**src/rtl/mem_arbiter.sv**
```systemverilog
// mem_arbiter: shares one RV32I mock memory port between instruction fetch (IF)
// and load/store (LS). One transaction at a time: IDLE -> ACCESS -> RESP.
// LS accesses are checked for funct3 legality and alignment; illegal ones skip
// memory and answer with an error response.
// Optional grant/error statistics counters: define MEM_ARBITER_STATS_EN.
module mem_arbiter #(
  parameter int MEM_LAT      = 0,
  parameter int STARVE_LIMIT = 4
) (
  input  logic        clk,
  input  logic        rst,
  input  logic        if_req_i,
  input  logic [31:0] if_addr_i,
  output logic        if_gnt_o,
  output logic        if_rvalid_o,
  output logic [31:0] if_rdata_o,
  input  logic        ls_req_i,
  input  logic [31:0] ls_addr_i,
  input  logic        ls_we_i,
  input  logic [2:0]  ls_funct3_i,
  input  logic [31:0] ls_wdata_i,
  output logic        ls_gnt_o,
  output logic        ls_rvalid_o,
  output logic [31:0] ls_rdata_o,
  output logic        ls_err_o,
  output logic [31:0] mem_addr_o,
  output logic [2:0]  mem_sel_o,
  output logic        mem_wen_o,
  output logic [31:0] mem_wdata_o,
`ifdef MEM_ARBITER_STATS_EN
  output logic [31:0] stat_if_cnt_o,
  output logic [31:0] stat_ls_cnt_o,
  output logic [15:0] stat_err_cnt_o,
`endif
  input  logic [31:0] mem_rdata_i
);

  localparam int LAT_W = (MEM_LAT > 0) ? $clog2(MEM_LAT + 1) : 1;
  localparam int STV_W = (STARVE_LIMIT > 0) ? $clog2(STARVE_LIMIT + 1) : 1;

  typedef enum logic [1:0] {
    IDLE,
    ACCESS,
    RESP
  } state_t;

  state_t             state_q;
  logic [31:0]        addr_q;
  logic [31:0]        wdata_q;
  logic [31:0]        rdata_q;
  logic [2:0]         sel_q;
  logic               we_q;
  logic               ownerLs_q;
  logic               err_q;
  logic               ifRvalid_q;
  logic               lsRvalid_q;
  logic [LAT_W-1:0]   latCnt_q;
  logic [STV_W-1:0]   starveCnt_q;
  logic [STV_W-1:0]   starveCnt_d;
  logic               lsErr_d;
  logic               ifWins;
  logic               ifGnt;
  logic               lsGnt;
  logic               unusedIfAddr;

  // Fetches are always word aligned, so the low address bits carry no meaning.
  assign unusedIfAddr = ^if_addr_i[1:0];

  // Arbitration: LS wins ties unless IF has lost STARVE_LIMIT times in a row.
  always_comb begin
    ifWins = if_req_i && (!ls_req_i || (starveCnt_q == STV_W'(STARVE_LIMIT)));
    ifGnt  = (state_q == IDLE) && !rst && ifWins;
    lsGnt  = (state_q == IDLE) && !rst && ls_req_i && !ifWins;
  end

  // LS legality: reserved funct3, unsigned stores, and misaligned half/word.
  always_comb begin
    lsErr_d = 1'b1;
    case (ls_funct3_i)
      3'b000:  lsErr_d = 1'b0;
      3'b100:  lsErr_d = ls_we_i;
      3'b001:  lsErr_d = ls_addr_i[0];
      3'b101:  lsErr_d = ls_we_i || ls_addr_i[0];
      3'b010:  lsErr_d = (ls_addr_i[1:0] != 2'b00);
      default: lsErr_d = 1'b1;
    endcase
  end

  // Starvation counter: saturating count of IF losses, cleared by an IF grant.
  always_comb begin
    starveCnt_d = starveCnt_q;
    if (ifGnt) begin
      starveCnt_d = '0;
    end else if (lsGnt && if_req_i && (starveCnt_q != STV_W'(STARVE_LIMIT))) begin
      starveCnt_d = starveCnt_q + 1'b1;
    end
  end

  // Transaction FSM: latch the winner in IDLE, hold the memory port for
  // MEM_LAT+1 cycles in ACCESS, then give a single response pulse in RESP.
  always_ff @(posedge clk or posedge rst) begin
    if (rst) begin
      state_q     <= IDLE;
      addr_q      <= '0;
      wdata_q     <= '0;
      rdata_q     <= '0;
      sel_q       <= 3'b010;
      we_q        <= 1'b0;
      ownerLs_q   <= 1'b0;
      err_q       <= 1'b0;
      ifRvalid_q  <= 1'b0;
      lsRvalid_q  <= 1'b0;
      latCnt_q    <= '0;
      starveCnt_q <= '0;
    end else begin
      starveCnt_q <= starveCnt_d;
      ifRvalid_q  <= 1'b0;
      lsRvalid_q  <= 1'b0;
      case (state_q)
        IDLE: begin
          if (ifGnt) begin
            addr_q    <= {if_addr_i[31:2], 2'b00};
            sel_q     <= 3'b010;
            we_q      <= 1'b0;
            wdata_q   <= '0;
            ownerLs_q <= 1'b0;
            err_q     <= 1'b0;
            latCnt_q  <= LAT_W'(MEM_LAT);
            state_q   <= ACCESS;
          end else if (lsGnt) begin
            addr_q    <= ls_addr_i;
            sel_q     <= ls_funct3_i;
            we_q      <= ls_we_i && !lsErr_d;
            wdata_q   <= ls_wdata_i;
            ownerLs_q <= 1'b1;
            err_q     <= lsErr_d;
            rdata_q   <= '0;
            latCnt_q  <= LAT_W'(MEM_LAT);
            if (lsErr_d) begin
              lsRvalid_q <= 1'b1;
              state_q    <= RESP;
            end else begin
              state_q    <= ACCESS;
            end
          end
        end
        ACCESS: begin
          if (latCnt_q == '0) begin
            rdata_q <= we_q ? 32'h0 : mem_rdata_i;
            state_q <= RESP;
            if (ownerLs_q) begin
              lsRvalid_q <= 1'b1;
            end else begin
              ifRvalid_q <= 1'b1;
            end
          end else begin
            latCnt_q <= latCnt_q - 1'b1;
          end
        end
        RESP: begin
          state_q <= IDLE;
        end
        default: begin
          state_q <= IDLE;
        end
      endcase
    end
  end

  assign if_gnt_o    = ifGnt;
  assign ls_gnt_o    = lsGnt;
  assign if_rvalid_o = ifRvalid_q;
  assign ls_rvalid_o = lsRvalid_q;
  assign if_rdata_o  = rdata_q;
  assign ls_rdata_o  = rdata_q;
  assign ls_err_o    = err_q;
  assign mem_addr_o  = addr_q;
  assign mem_wdata_o = wdata_q;
  assign mem_sel_o   = (state_q == ACCESS) ? sel_q : 3'b010;
  assign mem_wen_o   = (state_q == ACCESS) && (latCnt_q == '0) && we_q;

`ifdef MEM_ARBITER_STATS_EN
  logic [31:0] statIf_q;
  logic [31:0] statLs_q;
  logic [15:0] statErr_q;

  // Free-running, wrapping counts of grants and LS error responses.
  always_ff @(posedge clk or posedge rst) begin
    if (rst) begin
      statIf_q  <= '0;
      statLs_q  <= '0;
      statErr_q <= '0;
    end else begin
      if (ifGnt) begin
        statIf_q <= statIf_q + 1'b1;
      end
      if (lsGnt) begin
        statLs_q <= statLs_q + 1'b1;
      end
      if (lsGnt && lsErr_d) begin
        statErr_q <= statErr_q + 1'b1;
      end
    end
  end

  assign stat_if_cnt_o  = statIf_q;
  assign stat_ls_cnt_o  = statLs_q;
  assign stat_err_cnt_o = statErr_q;
`else
  // Statistics disabled: no counters or ports are built.
`endif

endmodule

```
**config.mk**
```make
export PLATFORM = asap7
export DESIGN_NAME = mem_arbiter
export DESIGN_NICKNAME = d
export VERILOG_FILES = /design/src/rtl/mem_arbiter.sv
export SDC_FILE = /design/constraint.sdc
export NUM_CORES = 1
export LEC_CHECK = 0
export BUFFER_PORTS_ARGS = -buffer_cell BUFx4_ASAP7_75t_R
export CAP_MARGIN = 20
export CORE_MARGIN = 1.2
export CORE_UTILIZATION = 47
export CORNER = WC
export CTS_BUF_LIST = BUFx16f_ASAP7_75t_R
export DETAILED_ROUTE_END_ITERATION = 10
export PLACE_DENSITY = 0.86
export SETUP_SLACK_MARGIN = 2.0
export SYNTH_ARGS = -nofsm -noshare
export SYNTH_HDL_FRONTEND = slang
export SYNTH_SLANG_ARGS = --single-unit
```
**constraint.sdc**
```tcl
# times in ps, capacitances in fF
create_clock -name clk -period 1010 [get_ports clk]
set_input_delay 151.5 -clock clk [delete_from_list [all_inputs] [get_ports clk]]
set_output_delay 151.5 -clock clk [all_outputs]
set_load 1 [all_outputs]
```
==> run_results.csv, run 1 <==
group,metric,value,unit
placed_design,dp_cells,967,
route,wl_per_cell,2.05,um
clocking,post-cts-setup-buffer-count,0,
die,floorplan.initialDensity,0.485,
worst_setup_path,cp_slowest_cell,"DFFASRHQNx1",
timing,finalCritPeriodShare,0.634,
clocking,cts_tree,"done",
timing,rsz0062_at_grt,"no",
die,rows,48,
clocking,path_clk_slew,17,ps
final_layout,syn_to_final_growth,36.2,%
synth,avgSynthCellArea,0.140,sq um
clocking,htree_levels,3,
die,coreArea,171,sq um
route,antenna_left,0,
worst_setup_path,cp_max_fo,39,
timing,worstMarginPinSlew,236,ps
synth,synth_area,83.1,sq um
flow_run,cap_violations,0,
timing,timing.slew.headroom,0.263,
worst_setup_path,cp.arrival,489,ps
clocking,postCtsHoldBufs,0,
placed_design,io_buffers,270,
clocking,cts-buffers-inserted,9,
timing,clock.fmax,1.56,GHz
worst_setup_path,rr_worst_depth,5,
worst_setup_path,critical_path_class,"reg2out",
worst_setup_path,crit_family,"simple AND/OR/NAND/NOR gates",
worst_setup_path,crit_chain,"NAND2x2 -> OR3x2 -> NOR2x2 -> BUFx4",
clocking,cts.repair.resized,0,
worst_setup_path,max_stage_delay,106,ps
grt,grt_pass1_vias,6034,
worst_setup_path,crit_path_end_kind,"output port",
route,dr.pass1.iters,4,
timing,finClkSkew,4.93,ps
min_path,min_path_cells,1,
worst_setup_path,cp.depth,4,
grt,grt_overflow,0,
timing,report.final.slew_viol_count,0,
route,drt-total-wl,2.01,mm
placed_design,hpwl,1.53,mm
final_layout,drive_gt1_frac,0.382,
grt,grt_usage,0.0980,
clocking,clock-root-buffer,"BUFx16f",
worst_setup_path,crit_required,859,ps
synth,synth_cells,592,
final_layout,fill_cells,829,
clocking,clk_latency,66,ps
min_path,hold_class,"reg2reg",
worst_setup_path,critPathLaunchType,"flip-flop",
placed_design,routabilityCongestion,0.561,
timing,finalHoldViolations,0,
route,drt_iter0_markers,277,
power,power_density,4000,mW/mm^2
timing,period_needed,641,ps
synth,synth-seq-cells,109,
route,via_per_inst,6.47,
grt,grt_start_max_net_pins,62,
route,drc,0,
synth,synth_warnings,1,
final_layout,fin_cells,980,
timing,timing.setup.tns,0,ps
final_layout,final_nets,1018,
run_status,status,"complete, no violations",
power,p_leak,1190,nW
power,peakVddDrop,1.39,mV
synth,ys_seq_area_frac,0.497,
clocking,clock_path_buffers,2,
synth,ys_types,29,
clocking,cts.sinks,109,
die,ios,273,
grt,grt_pass1_wl,3.10,mm
timing,setup_viol,0,
die,dieWidth,15.7,um
final_layout,diodes,0,
worst_setup_path,worst-path-buf-inv,1,
route,num_vias,6338,
die,die_area,246,sq um
die,die_h,15.7,um
==> routing by layer <==
metal,vias up,routed length [um],global-route usage
M5,0,205,0.0605
M1,2331,-,-
M3,582,858,0.170
M7,-,0,0
M2,3239,621,0.203
M6,0,0,0
M4,186,321,0.0564
==> worst paths after layout <==
kind | start | end | slack (ps)
max | state_q[0]$_DFFE_PP0P_ | ls_gnt_o | 369
min | ownerLs_q$_DFFE_PP0P_ | if_rvalid_o$_DFF_PP0_ | 92
max reg2reg | state_q[0]$_DFFE_PP0P_ | mem_addr_o[2]$_DFFE_PP0P_ | 409
min reg2reg | ownerLs_q$_DFFE_PP0P_ | if_rvalid_o$_DFF_PP0_ | 92
max in group asynchronous | rst | sel_q[1]$_DFFE_PP1P_ | 572
min in group asynchronous | rst | mem_addr_o[0]$_DFFE_PP0P_ | 151
==> cell families (layout without fill, tap and decap cells) <==
group,count (synthesis),in the layout,synth area share
AO/OA/AOI/OAI,144,144,0.224
AND/OR/NAND/NOR,86,86,0.0928
buffers and inverters,250,434,0.182
flip-flops,109,109,0.497
XOR/XNOR,2,2,0.00386
other,1,109,0.000526
==> area by class of cell <==
cell class / count / area, sq um / share of cell area
clock buffers: 9 / 2.89 / 0.0255
clock inverters: 4 / 0.233 / 0.00206
tie cells: 109 / 4.77 / 0.0421
inverters: 142 / 6.25 / 0.0553
multi-input cells: 232 / 26.7 / 0.236
flip-flops and latches: 109 / 41.3 / 0.365
well taps: 96 / 2.80 / 0.0247
repair buffers: 279 / 28.3 / 0.250
==> placed cells by master (no fill, tap or decap), drive strengths merged <==
| cell type | synthesis | routed |
|---|---|---|
| BUF | 108 | 288 |
| INV | 142 | 146 |
| DFFASRHQN | 109 | 109 |
| TIEHI | 1 | 109 |
| AO32 | 38 | 38 |
| NAND2 | 36 | 36 |
| NOR2 | 35 | 35 |
| OA22 | 32 | 32 |
| OAI21 | 32 | 32 |
| AO221 | 31 | 31 |
| OR3 | 5 | 5 |
| AND3 | 4 | 4 |
| OA211 | 3 | 3 |
| AO21 | 3 | 3 |
| OA21 | 2 | 2 |
| XNOR2 | 2 | 2 |
| OR4 | 2 | 2 |
| OR2 | 2 | 2 |
| AND4 | 1 | 1 |
| AOI211 | 1 | 1 |
| OAI22 | 1 | 1 |
| AO22 | 1 | 1 |
| AND2 | 1 | 1 |
==> registers in the layout, indices dropped and copies added, names as in the netlist, 2 cells and up <==
name	flops
starveCnt_q	3
if_rdata_o	32
state_q	2
sel_q	3
mem_addr_o	32
mem_wdata_o	32
==> power by group <==
| part | switching, mW | leakage [nW] | internal [mW] | total, mW |
|---|---|---|---|---|
| Combinational | 0.0867 | 875 | 0.122 | 0.209 |
| Clock | 0.0358 | 66.5 | 0.0487 | 0.0845 |
| Sequential | 0.0194 | 244 | 0.139 | 0.159 |
| Total | 0.142 | 1190 | 0.309 | 0.452 |
==> cell usage after synthesis <==
library cell / instances / area, sq um
AND2x2: 1 / 0.0875
AND3x1: 4 / 0.350
AND4x1: 1 / 0.102
AO21x1: 3 / 0.262
AO221x1: 31 / 4.52
AO22x1: 1 / 0.131
AO32x1: 38 / 4.43
AOI211x1: 1 / 0.175
BUFx2: 79 / 5.76
BUFx3: 18 / 1.57
BUFx4f: 2 / 0.233
BUFx6f: 9 / 1.31
DFFASRHQNx1: 109 / 41.3
INVx1: 142 / 6.21
NAND2x1: 35 / 3.06
NAND2x2: 1 / 0.146
NOR2x1: 34 / 2.97
NOR2x2: 1 / 0.146
OA211x2: 3 / 0.350
OA21x2: 2 / 0.204
OA22x2: 32 / 4.67
OAI21x1: 32 / 3.73
OAI22x1: 1 / 0.146
OR2x2: 2 / 0.175
OR3x1: 3 / 0.262
OR3x2: 2 / 0.204
OR4x1: 2 / 0.204
TIEHIx1: 1 / 0.0437
XNOR2x2: 2 / 0.321
==> stage by stage <==
stage	power (mW)	setup slack (ps)	hold slack (ps)	util	area (sq um)
finish	0.452	369	92.4	0.660	113
floorplan	0.292	140	91.2	-	87.8
CTS	0.456	364	91.8	0.660	113
global route	0.470	341	95.1	0.660	113
global placement	0.369	344	93.2	0.642	110
detailed placement	0.371	345	94.2	0.642	110
Power figures use the tool's default switching activity.
==> run 2: changes to the inputs <==
Settings changed: CORE_UTILIZATION 47 to 45.
Clock period 1010 ps to 530 ps, I/O delays scaled along.
==> run_results.csv, run 2 (synthesis results as in run 1) <==
group,metric,value,unit
placed_design,routabilityCongestion,0.554,
route,drt-total-wl,2.01,mm
final_layout,register_area,41.3,sq um
grt,grt_pass1_vias,6000,
placed_design,dpl_cell_area,111,sq um
clocking,cts.sinks,109,
final_layout,fin_cells,989,
worst_setup_path,critPathLaunchType,"flip-flop",
die,die_h,16.0,um
timing,timing.setup.tns,0,ps
clocking,clock_path_buffers,2,
clocking,cts.repair.resized,0,
final_layout,syn_to_final_growth,37.2,%
timing,setup_viol,0,
worst_setup_path,crit_path_end_kind,"output port",
clocking,path_clk_slew,19,ps
final_layout,final_nets,1022,
worst_setup_path,cp.arrival,412,ps
final_layout,final_cell_area,114,sq um
timing,report.final.slew_viol_count,0,
power,power_density,7620,mW/mm^2
die,rows,49,
clocking,htree_levels,3,
final_layout,fill_cells,925,
final_layout,final_common_cell,"BUFx4",
worst_setup_path,crit_start,"state_q[0]$_DFFE_PP0P_",
flow_run,cap_violations,0,
placed_design,hpwl,1.54,mm
clocking,postCtsHoldBufs,0,
clocking,cts_tree,"done",
final_layout,multi_input_area,26.7,sq um
timing,period_needed,491,ps
worst_setup_path,max_stage_delay,109,ps
timing,finalHoldViolations,0,
worst_setup_path,critical_path_class,"reg2out",
min_path,hold_start,"ls_wdata_i[24]",
die,coreArea,179,sq um
worst_setup_path,cp_max_fo,12,
clocking,post-cts-setup-buffer-count,0,
route,wirelength_m2,638,um
grt,grt_pass1_wl,3.14,mm
clocking,cts-buffers-inserted,9,
worst_setup_path,rr_startpoint,"state_q[0]$_DFFE_PP0P_",
timing,worstMarginPinSlew,259,ps
min_path,hold_class,"in2reg",
clocking,clock-root-buffer,"BUFx16f",
route,wl_per_cell,2.03,um
die,dieWidth,16.0,um
timing,whs,53.3,ps
power,p_total,869,uW
clocking,clk_latency,67,ps
timing,clock.fmax,2.03,GHz
route,antenna_left,0,
route,dr_wl_m4,301,um
grt,grt_usage,0.0943,
placed_design,io_buffers,270,
timing,rsz0062_at_grt,"no",
grt,grt_overflow,0,
power,p_leak,1200,nW
die,floorplan.initialDensity,0.465,
route,drc,0,
placed_design,dp_cells,973,
grt,grt_start_max_net_pins,45,
timing,finalCritPeriodShare,0.927,
worst_setup_path,worst-path-buf-inv,1,
die,die_area,256,sq um
run_status,status,"complete, no violations",
die,ios,273,
worst_setup_path,crit_chain,"NAND2x2 -> OR3x2 -> NOR2x1 -> BUFx4",
worst_setup_path,crit_family,"simple AND/OR/NAND/NOR gates",
worst_setup_path,reg2reg_slack,70,ps
worst_setup_path,cp_slowest_cell,"DFFASRHQNx1",
route,dr.pass1.iters,4,
power,peakVddDrop,3.17,mV
route,dr_wl_m3,856,um
final_layout,drive_gt1_frac,0.388,
timing,timing.slew.headroom,0.190,
final_layout,diodes,0,
route,drt_iter0_markers,296,
route,via_per_inst,6.46,
route,num_vias,6386,
final_layout,most-common-layout-cells,"BUFx4, INVx1, DFFASRHQNx1, TIEHIx1, AO32x1",
worst_setup_path,crit_required,451,ps
timing,finClkSkew,5.17,ps
## run 2: where the power goes
part	switching (mW)	internal, mW	total [mW]	leakage, nW
clock	0.0725	0.0951	0.168	71.1
sequential	0.0368	0.265	0.302	244
combinational	0.166	0.233	0.399	889
total	0.275	0.592	0.869	1200
## run 2: final timing paths
kind / to / cells past startpoint
max: if_gnt_o / 4
min: mem_wdata_o[24]$_DFFE_PP0P_ / 2
max reg2reg: state_q[1]$_DFFE_PP0P_ / 5
min reg2reg: if_rvalid_o$_DFF_PP0_ / 1
max in group asynchronous: mem_wdata_o[28]$_DFFE_PP0P_ / 3
min in group asynchronous: state_q[0]$_DFFE_PP0P_ / 2
## run 2: area by class of cell
class                   instances  share of cell area
multi-input cells             232               0.234
clock inverters                 7             0.00448
flip-flops and latches        109               0.362
well taps                      98              0.0251
tie cells                     109              0.0418
repair buffers                283               0.252
inverters                     142              0.0549
clock buffers                   9              0.0253
## run 2: routing by layer
| layer | track usage | part of all wire |
|---|---|---|
| M7 | 0 | 0 |
| M6 | 0 | 0 |
| M5 | 0.0636 | 0.11 |
| M4 | 0.0563 | 0.15 |
| M3 | 0.163 | 0.43 |
| M2 | 0.189 | 0.32 |
## run 2: worst reg2reg max path, stage by stage (launching register included)
cell and delay (ps):
DFFASRHQNx1 116, NAND2x2 39, OR3x2 38, BUFx2 104, OA211x2 87, OA211x2 43
## run 2: metrics by stage
| stage | utilization | setup WS [ps] |
|---|---|---|
| detailed placement | 0.619 | 74.1 |
| floorplan | - | 25.2 |
| global route | 0.638 | 25.3 |
| global placement | 0.619 | 78.4 |
| CTS | 0.638 | 40.7 |
| finish | 0.638 | 38.5 |
